### src/rtl/mux_ctrl_pkg.sv
// Shared types and helpers for the round-robin packet mux arbiter.
package mux_ctrl_pkg;

  typedef enum logic {
    IDLE   = 1'b0,
    LOCKED = 1'b1
  } state_e;

  // Grant-index width; a single requester still needs a 1-bit select.
  function automatic int sel_width(input int n);
    return (n > 1) ? $clog2(n) : 1;
  endfunction

endpackage

### src/rtl/rr_mux_arbiter_if.sv
// Requester-side and sink-side stream bundle for rr_mux_arbiter.
interface rr_mux_arbiter_if import mux_ctrl_pkg::*; #(
  parameter int NUM_REQ = 4,
  parameter int DATA_W  = 8,
  parameter int SEL_W   = sel_width(NUM_REQ)
);
  logic [NUM_REQ-1:0]        req_valid;
  logic [NUM_REQ*DATA_W-1:0] req_data;
  logic [NUM_REQ-1:0]        req_last;
  logic [NUM_REQ-1:0]        req_ready;
  logic                      out_valid;
  logic [DATA_W-1:0]         out_data;
  logic                      out_last;
  logic                      out_ready;
  logic [SEL_W-1:0]          grant_sel;
  logic                      busy;

  modport slave (
    input  req_valid, req_data, req_last, out_ready,
    output req_ready, out_valid, out_data, out_last, grant_sel, busy
  );

  modport master (
    output req_valid, req_data, req_last, out_ready,
    input  req_ready, out_valid, out_data, out_last, grant_sel, busy
  );
endinterface

### src/rtl/rr_mux_arbiter_rr_pick.sv
// Combinational round-robin pick: first set request at or above ptr, wrapping.
module rr_pick import mux_ctrl_pkg::*; #(
  parameter int NUM_REQ = 4,
  parameter int SEL_W   = sel_width(NUM_REQ)
) (
  input  logic [NUM_REQ-1:0] req,
  input  logic [SEL_W-1:0]   ptr,
  output logic [SEL_W-1:0]   winner,
  output logic               any_req
);

  // Explicit compare-and-wrap so non-power-of-two NUM_REQ stays in range.
  function automatic logic [SEL_W-1:0] idx_at(input logic [SEL_W-1:0] base, input int off);
    int s;
    s = int'(base) + off;
    if (s >= NUM_REQ) s = s - NUM_REQ;
    return SEL_W'(s);
  endfunction

  // Scan from the farthest offset down so the nearest hit to ptr wins.
  always_comb begin
    winner  = ptr;
    any_req = |req;
    for (int i = NUM_REQ - 1; i >= 0; i--) begin
      if (req[idx_at(ptr, i)]) winner = idx_at(ptr, i);
    end
  end

endmodule

### src/rtl/rr_mux_arbiter.sv
// Round-robin N:1 packet mux: grant locked until last, registered output stage.
module rr_mux_arbiter import mux_ctrl_pkg::*; #(
  parameter int NUM_REQ = 4,
  parameter int DATA_W  = 8,
  localparam int SEL_W  = sel_width(NUM_REQ)
) (
  input  logic              clk,
  input  logic              rst_n,
  rr_mux_arbiter_if.slave   bus
);

  state_e              state_q, state_d;
  logic [SEL_W-1:0]    ptr_q, ptr_d;
  logic [SEL_W-1:0]    grant_q, grant_d;
  logic                out_valid_q, out_valid_d;
  logic [DATA_W-1:0]   out_data_q, out_data_d;
  logic                out_last_q, out_last_d;

  logic [SEL_W-1:0]    pick_idx;
  logic                pick_any;
  logic [NUM_REQ-1:0]  ready;
  logic                accept;

  rr_pick #(.NUM_REQ(NUM_REQ), .SEL_W(SEL_W)) u_pick (
    .req     (bus.req_valid),
    .ptr     (ptr_q),
    .winner  (pick_idx),
    .any_req (pick_any)
  );

  always_comb begin
    state_d     = state_q;
    ptr_d       = ptr_q;
    grant_d     = grant_q;
    out_valid_d = out_valid_q;
    out_data_d  = out_data_q;
    out_last_d  = out_last_q;
    ready       = '0;
    accept      = 1'b0;

    // Only the locked winner sees ready; it flows whenever the output slot frees.
    if (state_q == LOCKED) begin
      ready[grant_q] = !out_valid_q || bus.out_ready;
      accept         = bus.req_valid[grant_q] && ready[grant_q];
    end

    if (accept) begin
      out_valid_d = 1'b1;
      out_data_d  = bus.req_data[grant_q*DATA_W +: DATA_W];
      out_last_d  = bus.req_last[grant_q];
    end else if (bus.out_ready) begin
      out_valid_d = 1'b0;
    end

    case (state_q)
      IDLE: begin
        if (pick_any) begin
          grant_d = pick_idx;
          state_d = LOCKED;
        end
      end
      LOCKED: begin
        if (accept && bus.req_last[grant_q]) begin
          ptr_d   = (grant_q == SEL_W'(NUM_REQ - 1)) ? '0 : grant_q + 1'b1;
          state_d = IDLE;
        end
      end
      default: state_d = IDLE;
    endcase
  end

  always_ff @(posedge clk or negedge rst_n) begin
    if (!rst_n) begin
      state_q     <= IDLE;
      ptr_q       <= '0;
      grant_q     <= '0;
      out_valid_q <= 1'b0;
      out_data_q  <= '0;
      out_last_q  <= 1'b0;
    end else begin
      state_q     <= state_d;
      ptr_q       <= ptr_d;
      grant_q     <= grant_d;
      out_valid_q <= out_valid_d;
      out_data_q  <= out_data_d;
      out_last_q  <= out_last_d;
    end
  end

  assign bus.req_ready = ready;
  assign bus.out_valid = out_valid_q;
  assign bus.out_data  = out_data_q;
  assign bus.out_last  = out_last_q;
  assign bus.grant_sel = grant_q;
  assign bus.busy      = (state_q == LOCKED);

endmodule

### src/flat_wrapper.sv
// flat-port wrapper written by rule: the top's interface ports become plain ports
module rr_mux_arbiter_flat import mux_ctrl_pkg::*;
#(
  parameter int NUM_REQ = 4,
  parameter int DATA_W  = 8,
  localparam int SEL_W  = sel_width(NUM_REQ)
)
  (clk, rst_n, bus_req_valid, bus_req_data, bus_req_last, bus_out_ready, bus_req_ready, bus_out_valid, bus_out_data, bus_out_last, bus_grant_sel, bus_busy);
  rr_mux_arbiter_if #(.NUM_REQ(NUM_REQ), .DATA_W(DATA_W)) bus_i ();
  input  logic clk;
  input  logic rst_n;
  input wire logic [$bits(bus_i.req_valid)-1:0] bus_req_valid;
  input wire logic [$bits(bus_i.req_data)-1:0] bus_req_data;
  input wire logic [$bits(bus_i.req_last)-1:0] bus_req_last;
  input wire logic [$bits(bus_i.out_ready)-1:0] bus_out_ready;
  output wire logic [$bits(bus_i.req_ready)-1:0] bus_req_ready;
  output wire logic [$bits(bus_i.out_valid)-1:0] bus_out_valid;
  output wire logic [$bits(bus_i.out_data)-1:0] bus_out_data;
  output wire logic [$bits(bus_i.out_last)-1:0] bus_out_last;
  output wire logic [$bits(bus_i.grant_sel)-1:0] bus_grant_sel;
  output wire logic [$bits(bus_i.busy)-1:0] bus_busy;
  assign bus_i.req_valid = bus_req_valid;
  assign bus_i.req_data = bus_req_data;
  assign bus_i.req_last = bus_req_last;
  assign bus_i.out_ready = bus_out_ready;
  assign bus_req_ready = bus_i.req_ready;
  assign bus_out_valid = bus_i.out_valid;
  assign bus_out_data = bus_i.out_data;
  assign bus_out_last = bus_i.out_last;
  assign bus_grant_sel = bus_i.grant_sel;
  assign bus_busy = bus_i.busy;
  rr_mux_arbiter #(.NUM_REQ(NUM_REQ), .DATA_W(DATA_W)) u_core (.clk(clk), .rst_n(rst_n), .bus(bus_i));
endmodule
### config.mk
export PLATFORM = ihp-sg13g2
export DESIGN_NAME = rr_mux_arbiter_flat
export DESIGN_NICKNAME = d
export VERILOG_FILES = /design/src/rtl/mux_ctrl_pkg.sv /design/src/rtl/rr_mux_arbiter_if.sv /design/src/rtl/rr_mux_arbiter_rr_pick.sv /design/src/rtl/rr_mux_arbiter.sv /design/src/flat_wrapper.sv
export SDC_FILE = /design/constraint.sdc
export NUM_CORES = 1
export LEC_CHECK = 0
export BUFFER_PORTS_ARGS = -buffer_cell sg13g2_buf_2
export CORE_MARGIN = 24
export CORE_UTILIZATION = 41
export CTS_CLUSTER_SIZE = 5
export DETAILED_ROUTE_END_ITERATION = 8
export PLACE_DENSITY = 0.76
export SKIP_CTS_REPAIR_TIMING = 1
export SLEW_MARGIN = 15
export SYNTH_ARGS = -nofsm -noshare
export SYNTH_HDL_FRONTEND = slang
export SYNTH_SLANG_ARGS = --single-unit
### constraint.sdc
create_clock -name clk -period 1.3 [get_ports clk]
set_input_delay 0.13 -clock clk [delete_from_list [all_inputs] [get_ports clk]]
set_output_delay 0.13 -clock clk [all_outputs]
set_load 0.005 [all_outputs]
==> qor.csv, run 1 <==
metric;value;unit
setup slack after layout;174.7;ps
Die Span Y;111.8;µm
CTS tree;built;
grt ovf;0;
crit path DAT;1000;ps
syn_nets;117;
worst slew pin tran;229.1;ps
nature of the critical path endpoint;primary output;
non-filler cells, final;141;
pre-CTS WS;179.7;ps
floorplan row count;16;
synthesis-to-layout area growth;34.49;%
clock network fraction of total power;0.078;
1st-iter DRT viols;63;
count of input and output buffers;59;
largest net degree at the start of global routing;9;
Antenna Cells;0;
well tap count;0;
status;finished, final reports clean;
Initial Util;0.4351;
Skew-Pair Late Insertion Delay;190;ps
peak supply drop;6.719;mV
CTS buffer count;5;
max-cap check violation count;0;
Post-Syn Area per Cell;22.53;µm²
GRT Total Usage;0.05096;
number of routed nets with antenna violations;0;
final hold vios;0;
DR vias;802;
placed inst area;0.002190;mm²
Die W;111.8;µm
Fillers;208;
Sink Count;15;
nature of the critical path startpoint;register;
# IOs;60;
DR vias/cell;5.688;
Internal;1.705;mW
drt drc;0;
CP required;1170;ps
worst min path class;input pin to register;
register share of total power;0.465;
yosys synthesis warning count;1;
reg-to-reg slack, setup;200;ps
cell area after synthesis;0.001667;mm²
setup TNS;0;ps
initial antenna violation count;0;
wire length per cell;32.21;µm
Detail Placement HPWL;3.935;mm
unique cell type count in the Yosys netlist;21;
final worst path period need;1125;ps
Max Clk Rate;888.7;MHz
Detailed Route WL;4.541;mm
Hold Worst Slack;158.4;ps
max_slew headroom;0.9087;
WS Path Type;register to primary output;
register area share after synthesis;0.4407;
H-tree lvl count;2;
Worst Path Max Fanout;7;
Net count, final;185;
first-pass GRT wire length;6.501;mm
Final setup viols;0;
DR pass1 iterations;4;
GPL Wtd Cong;0.5569;
max-fanout violation count;0;
Final period util;0.8656;
RSZ-0062 raised after global routing;false;
Leak Pwr;114.4;nW
sw frac;0.2628;
Layout Utilization;0.5852;
Die ar.;0.01249;mm²
vias in the first global route;856;
synthesized instance count;74;
Design Power;2.314;mW
dpl cells;135;
FF+latch count, synth;15;
Clock Tree Buf Depth;2;
Logic pwr share;0.457;
post-route cell area;0.002243;mm²
P_sw;0.6080;mW
Max Slew Vio Count;0;
share of layout cells above drive strength 1;0.4681;
CTS clk-pin slew, worst paths;50;ps
CORE AREA;0.003832;mm²
clk_skew;7.551;ps
PD cells;1032;mW/mm²
clk root buf;buf_2;
power groups by stage:
stage / Clock, mW / Combinational [mW] / Sequential [mW]
after floorplan: 0 / 0.785 / 1.04
after global placement: 0 / 1.04 / 1.08
after detailed placement: 0 / 1.07 / 1.09
after CTS: 0.186 / 1.07 / 1.08
after global routing: 0.208 / 1.15 / 1.10
final: 0.180 / 1.06 / 1.08
routing by layer:
layer   wire length, µm  vias to the layer above  global-route usage
Metal4               37                        0                   0
Metal1                -                      433                   -
Metal5                0                        -                   0
Metal3             1879                       10             0.07627
Metal2             2625                      359              0.1346
registers in the layout, indices dropped and copies added, names as in the netlist:
register              cells
u_core.bus.busy           1
u_core.bus.out_data       8
u_core.bus.out_last       1
u_core.bus.grant_sel      2
u_core.ptr_q              2
u_core.bus.out_valid      1
cell families after synthesis:
logic type,Yosys count,synth area share
xor+xnor,1,0.008705
flops,15,0.4407
compound gates,11,0.06527
mux,20,0.3373
buf+inv,7,0.04461
simple gates,20,0.1034
worst paths after layout:
check	start	endpoint	cells past startpoint
max in group asynchronous	rst_n	u_core.bus.out_data[7]$_DFFE_PN0P_	2
min reg2reg	u_core.bus.out_last$_DFFE_PN0P_	u_core.bus.out_last$_DFFE_PN0P_	2
max	u_core.bus.grant_sel[0]$_DFFE_PN0P_	bus_req_ready[2]	4
min	bus_req_valid[1]	u_core.bus.grant_sel[0]$_DFFE_PN0P_	3
max reg2reg	u_core.bus.grant_sel[1]$_DFFE_PN0P_	u_core.bus.out_data[2]$_DFFE_PN0P_	4
min in group asynchronous	rst_n	u_core.ptr_q[1]$_DFFE_PN0P_	1
worst max-delay path: stages (launching register included):
cell and delay [ps]:
dfrbpq_1 290, buf_2 210, buf_1 160, nor2_1 70, buf_2 80
area by class of cell:
type	count	area (µm²)	area share
multi-input cells	52	858.2	0.3827
flip-flops and latches	15	734.8	0.3277
repair buffers	66	587.9	0.2621
clock buffers	5	45.36	0.02023
inverters	2	10.89	0.004854
clock inverters	1	5.443	0.002427
layout by cell type, fill, tap and decap left out, types with 4 or more instances in the layout:
cell type  instances
buf_2             65
dfrbpq_1          15
buf_1              6
nand2_1            4
mux4_1            10
a21oi_1            4
mux2_1            10
nor2_1             5
o21ai_1            4
synth_stat cells (all sizes together):
cell     n  share of area
a21o     2          0.015
nand3    2          0.011
buf      5          0.038
mux2    10           0.11
xor2     1         0.0087
a21oi    4          0.022
nor2     5          0.022
dfrbpq  15           0.44
nor4     1         0.0065
nand2b   3          0.020
mux4    10           0.23
nor3     3          0.016
nand2    4          0.017
o21ai    4          0.022
a22oi    1         0.0065
nor2b    2          0.011
inv      2         0.0065
Power figures use the tool's default switching activity.
==> run 2, diff against run 1 <==
--- a/config.mk
+++ b/config.mk
@@ -10,9 +10,11 @@
 export CORE_UTILIZATION = 41
 export CTS_CLUSTER_SIZE = 5
 export DETAILED_ROUTE_END_ITERATION = 8
+export GPL_TIMING_DRIVEN = 0
 export PLACE_DENSITY = 0.76
 export SKIP_CTS_REPAIR_TIMING = 1
 export SLEW_MARGIN = 15
 export SYNTH_ARGS = -nofsm -noshare
 export SYNTH_HDL_FRONTEND = slang
 export SYNTH_SLANG_ARGS = --single-unit
+export TNS_END_PERCENT = 10
==> constraint.sdc (replaced) <==
create_clock -name clk -period 1.13 [get_ports clk]
set_input_delay 0.113 -clock clk [delete_from_list [all_inputs] [get_ports clk]]
set_output_delay 0.113 -clock clk [all_outputs]
set_load 0.005 [all_outputs]
==> run 2 against run 1 <==
  * Power increased by 25%
  * Clock skew decreased by 1.8 ps
  * Critical path type unchanged
  * Sequential share of layout area decreased by 1.9 points
  * Combinational power increased by 40%
  * Die area stayed put
  * Clock power increased by 17%
  * Routed wire length is 4.7% higher
==> qor.csv, run 2 (synthesis results as in run 1) <==
metric;value;unit
Metal4 WL;44;µm
Top Family by Delay on Critical Path;buffers and inverters;
Leak Pwr;108.9;nW
Clock Tree Buf Depth;2;
worst min path class;input pin to register;
reg-to-reg slack, setup;80;ps
DR vias;840;
Detail Placement HPWL;4.106;mm
Largest register FFs;8;
Layout Utilization;0.6231;
Initial Util;0.4351;
Die ar.;0.01249;mm²
Die Span Y;111.8;µm
wire length per cell;33.03;µm
Final setup viols;0;
Fillers;197;
vias in the first global route;884;
well tap count;0;
max-cap check violation count;0;
Max Slew Vio Count;0;
grt ovf;0;
GPL Wtd Cong;0.5565;
initial antenna violation count;0;
pre-CTS WS;-101.5;ps
Detailed Route WL;4.756;mm
final worst path period need;1068;ps
nature of the critical path startpoint;register;
CTS tree;built;
1st-iter DRT viols;58;
DR pass1 iterations;4;
Antenna Cells;0;
RSZ-0062 raised after global routing;true;
CTS clk-pin slew, worst paths;50;ps
status;finished, final reports clean;
CORE AREA;0.003832;mm²
setup slack after layout;61.94;ps
most frequent cells in the layout;buf_2 (64), dfrbpq_1 (14), mux4_1 (10), mux2_1 (10), buf_8 (6);
Worst Path Max Fanout;8;
Net count, final;188;
floorplan row count;16;
Die W;111.8;µm
PD cells;1216;mW/mm²
routed length on Metal3;1.939;mm
most common cell after layout, fill and taps aside;buf_2;
setup TNS;0;ps
synthesis-to-layout area growth;43.20;%
share of layout cells above drive strength 1;0.5278;
crit path DAT;960;ps
Max Clk Rate;936.3;MHz
clk root buf;buf_2;
dpl cells;138;
Final period util;0.9452;
CP Cell Sequence;buf_8 -> buf_4 -> buf_8 -> nand3_1 -> nor2_1 -> buf_2;
largest net degree at the start of global routing;9;
Metal2 Wirelength;2.772;mm
Skew-Pair Late Insertion Delay;190;ps
CP required;1020;ps
WS Path Type;register to primary output;
non-filler cells, final;144;
DR vias/cell;5.833;
drt drc;0;
GRT Total Usage;0.05337;
number of routed nets with antenna violations;0;
Max stage delay on crit path;200;ps
CP Buf/Inv Count;4;
count of input and output buffers;59;
first-pass GRT wire length;6.804;mm
max-fanout violation count;0;
max_slew headroom;0.9038;
# IOs;60;
clk_skew;5.725;ps
H-tree lvl count;2;
Crit path top cell by count;buf_8;
nature of the critical path endpoint;primary output;
Design Power;2.903;mW
slowest cell on the critical path;dfrbpq_2;
CTS buffer count;5;
peak supply drop;6.307;mV
worst slew pin tran;241.1;ps
Sink Count;15;
final hold vios;0;
## run 2: final timing paths
kind | startpoint | end | cells past startpoint
min reg2reg | u_core.bus.out_last$_DFFE_PN0P_ | u_core.bus.out_last$_DFFE_PN0P_ | 2
max reg2reg | u_core.bus.grant_sel[1]$_DFFE_PN0P_ | u_core.bus.out_data[0]$_DFFE_PN0P_ | 6
min | bus_req_valid[1] | u_core.bus.grant_sel[0]$_DFFE_PN0P_ | 3
min in group asynchronous | rst_n | u_core.bus.grant_sel[1]$_DFFE_PN0P_ | 2
max | u_core.bus.grant_sel[1]$_DFFE_PN0P_ | bus_req_ready[2] | 6
max in group asynchronous | rst_n | u_core.bus.out_data[6]$_DFFE_PN0P_ | 2
## run 2: power breakdown
part	internal [mW]	switching [mW]
combinational	0.968	0.513
clock	0.0900	0.120
sequential	1.09	0.118
## run 2: layout make-up
class | count | area (µm²) | area share
inverter | 2 | 10.89 | 0.004559
clock inverter | 1 | 5.443 | 0.002280
multi-input combinational | 52 | 869.1 | 0.3640
sequential | 15 | 736.6 | 0.3085
clock buffer | 5 | 45.36 | 0.01900
buffer | 5 | 99.79 | 0.04179
timing repair buffer | 64 | 620.5 | 0.2599
## run 2: worst register-to-register path, stage delays in order, from the launching register on
cell      delay (ps)
dfrbpq_2         200
buf_8             90
mux4_1           220
nand3_1           60
buf_4            110
buf_8             90
mux2_1           160
## run 2: per-layer routing
layer	share of wire	vias to the layer above	global-route usage
Metal5	0	-	0
Metal4	0.0093	0	0
Metal3	0.41	17	0.07656
Metal2	0.58	380	0.1454
Metal1	-	443	-
## run 2: per-stage QoR
stage / hold slack, ps / area, µm²
after floorplan: 210.0 / 1667
after global placement: 278.0 / 2203
after detailed placement: 296.2 / 2239
after CTS: 136.4 / 2290
after global routing: 140.5 / 2388
final: 144.6 / 2388
==> run 3, diff against run 2 <==
==> constraint.sdc (replaced) <==
create_clock -name clk -period 1.13 [get_ports clk]
set_input_delay 0.1695 -clock clk [delete_from_list [all_inputs] [get_ports clk]]
set_output_delay 0.1695 -clock clk [all_outputs]
set_load 0.005 [all_outputs]
==> run 3 against run 2 <==
  * Sequential cell count unchanged
  * Power up 3.3%
  * Utilization up 1.7 points
  * Fmax down 0.62%
  * First-iteration DRC count up 24%
  * Count of clock-buffer cells in the layout unchanged
  * Sequential share of layout area down 0.73 points
  * Clock skew about the same
  * Die area unchanged
==> qor.csv, run 3 (synthesis results as in run 1) <==
metric;value;unit
CTS buffer count;5;
count of input and output buffers;59;
most common cell after layout, fill and taps aside;buf_2;
Net count, final;192;
crit path DAT;910;ps
clk root buf;buf_2;
nature of the critical path endpoint;primary output;
floorplan row count;16;
Metal2 Wirelength;2.834;mm
RSZ-0062 raised after global routing;true;
dpl cells;138;
register share of total power;0.405;
setup slack after layout;55.30;ps
routed length on Metal3;1.957;mm
share of layout cells above drive strength 1;0.5270;
worst r2r src;u_core.bus.grant_sel[1]$_DFFE_PN0P_;
# IOs;60;
placed inst area;0.002239;mm²
worst min path class;input pin to register;
setup TNS;0;ps
Final setup viols;0;
Initial Util;0.4351;
Final period util;0.9511;
Die ar.;0.01249;mm²
GRT Total Usage;0.05337;
CP required;960;ps
max-fanout violation count;0;
non-filler cells, final;148;
nature of the critical path startpoint;register;
pre-CTS WS;-101.5;ps
Hold Worst Slack;201.6;ps
WS Path Type;register to primary output;
Reg2Reg Capture Point;u_core.bus.out_data[0]$_DFFE_PN0P_;
DR pass1 iterations;4;
well tap count;0;
Max Clk Rate;930.5;MHz
Worst Path Max Fanout;8;
GPL Wtd Cong;0.5565;
Sink Count;15;
H-tree lvl count;2;
reg-to-reg slack, setup;90;ps
Clock Tree Buf Depth;2;
Max Slew Vio Count;0;
most frequent cells in the layout;buf_2 (64), dfrbpq_1 (13), mux4_1 (10), mux2_1 (10);
drt drc;0;
Detailed Route WL;4.831;mm
max-cap check violation count;0;
wire length per cell;32.64;µm
Skew-Pair Late Insertion Delay;180;ps
CORE AREA;0.003832;mm²
clk_skew;5.860;ps
Internal;2.222;mW
clock network fraction of total power;0.070;
number of routed nets with antenna violations;0;
vias in the first global route;884;
grt ovf;0;
Crit. Startpoint;u_core.bus.grant_sel[1]$_DFFE_PN0P_;
Logic pwr share;0.524;
CTS clk-pin slew, worst paths;50;ps
Die W;111.8;µm
P_sw;0.7774;mW
Largest register FFs;8;
Die Span Y;111.8;µm
DR vias;849;
sw frac;0.2592;
final hold vios;0;
peak supply drop;7.091;mV
Design Power;2.999;mW
max_slew headroom;0.9023;
initial antenna violation count;0;
Layout Utilization;0.6397;
Metal4 WL;39;µm
synthesis-to-layout area growth;47.01;%
1st-iter DRT viols;72;
Leak Pwr;106.5;nW
status;finished, final reports clean;
Antenna Cells;0;
largest net degree at the start of global routing;9;
Detail Placement HPWL;4.106;mm
DR vias/cell;5.736;
r2r worst-path depth;6;
Critical Path Sink;bus_req_ready[2];
post-route cell area;0.002451;mm²
CTS tree;built;
highest routed layer;Metal4;
final worst path period need;1075;ps
worst slew pin tran;245.0;ps
PD cells;1224;mW/mm²
first-pass GRT wire length;6.804;mm
## run 3: changes by cell type in the layout (fill, tap and decap cells not counted), sizes merged
cell / change
buf: +4
## run 3: cell type report
cell class	count	area [µm²]
plain buffers	5	108.9
clock buffers	5	45.36
clock inverters	1	5.443
fillers	192	1381
inverters	2	12.70
multi-input cells	52	869.1
flip-flops and latches	15	738.5
repair buffers	68	671.3
## run 3: how the worst min path moves through the flow
stage | cells after the start | from | to
final | 3 | bus_req_valid[1] | u_core.bus.grant_sel[0]$_DFFE_PN0P_
after global routing | 3 | bus_req_valid[1] | u_core.bus.grant_sel[0]$_DFFE_PN0P_
after CTS | 3 | bus_req_valid[1] | u_core.bus.grant_sel[0]$_DFFE_PN0P_
after detailed placement | 2 | u_core.bus.out_last$_DFFE_PN0P_ | u_core.bus.out_last$_DFFE_PN0P_
after global placement | 2 | u_core.bus.out_last$_DFFE_PN0P_ | u_core.bus.out_last$_DFFE_PN0P_
after floorplan | 0 | rst_n | u_core.bus.busy$_DFF_PN0_
## run 3: critical path: stages, from the launching register on
cell	delay, ps
dfrbpq_2	200
buf_8	80
buf_8	80
buf_16	70
nand3_1	110
nor2_1	90
buf_2	90
## run 3: per-layer routing
layer | track usage | vias up
Metal5 | 0 | -
Metal4 | 0 | 0
Metal3 | 0.07656 | 11
Metal2 | 0.1454 | 386
Metal1 | - | 452
## run 3: power groups by stage
stage | clock network (mW) | logic (mW) | registers [mW]
2_1_floorplan | 0 | 0.903 | 1.20
3_5_place_dp | 0 | 1.34 | 1.22
6_report | 0.211 | 1.57 | 1.22
4_1_cts | 0.215 | 1.34 | 1.21
3_3_place_gp | 0 | 1.28 | 1.21
5_1_grt | 0.247 | 1.68 | 1.25
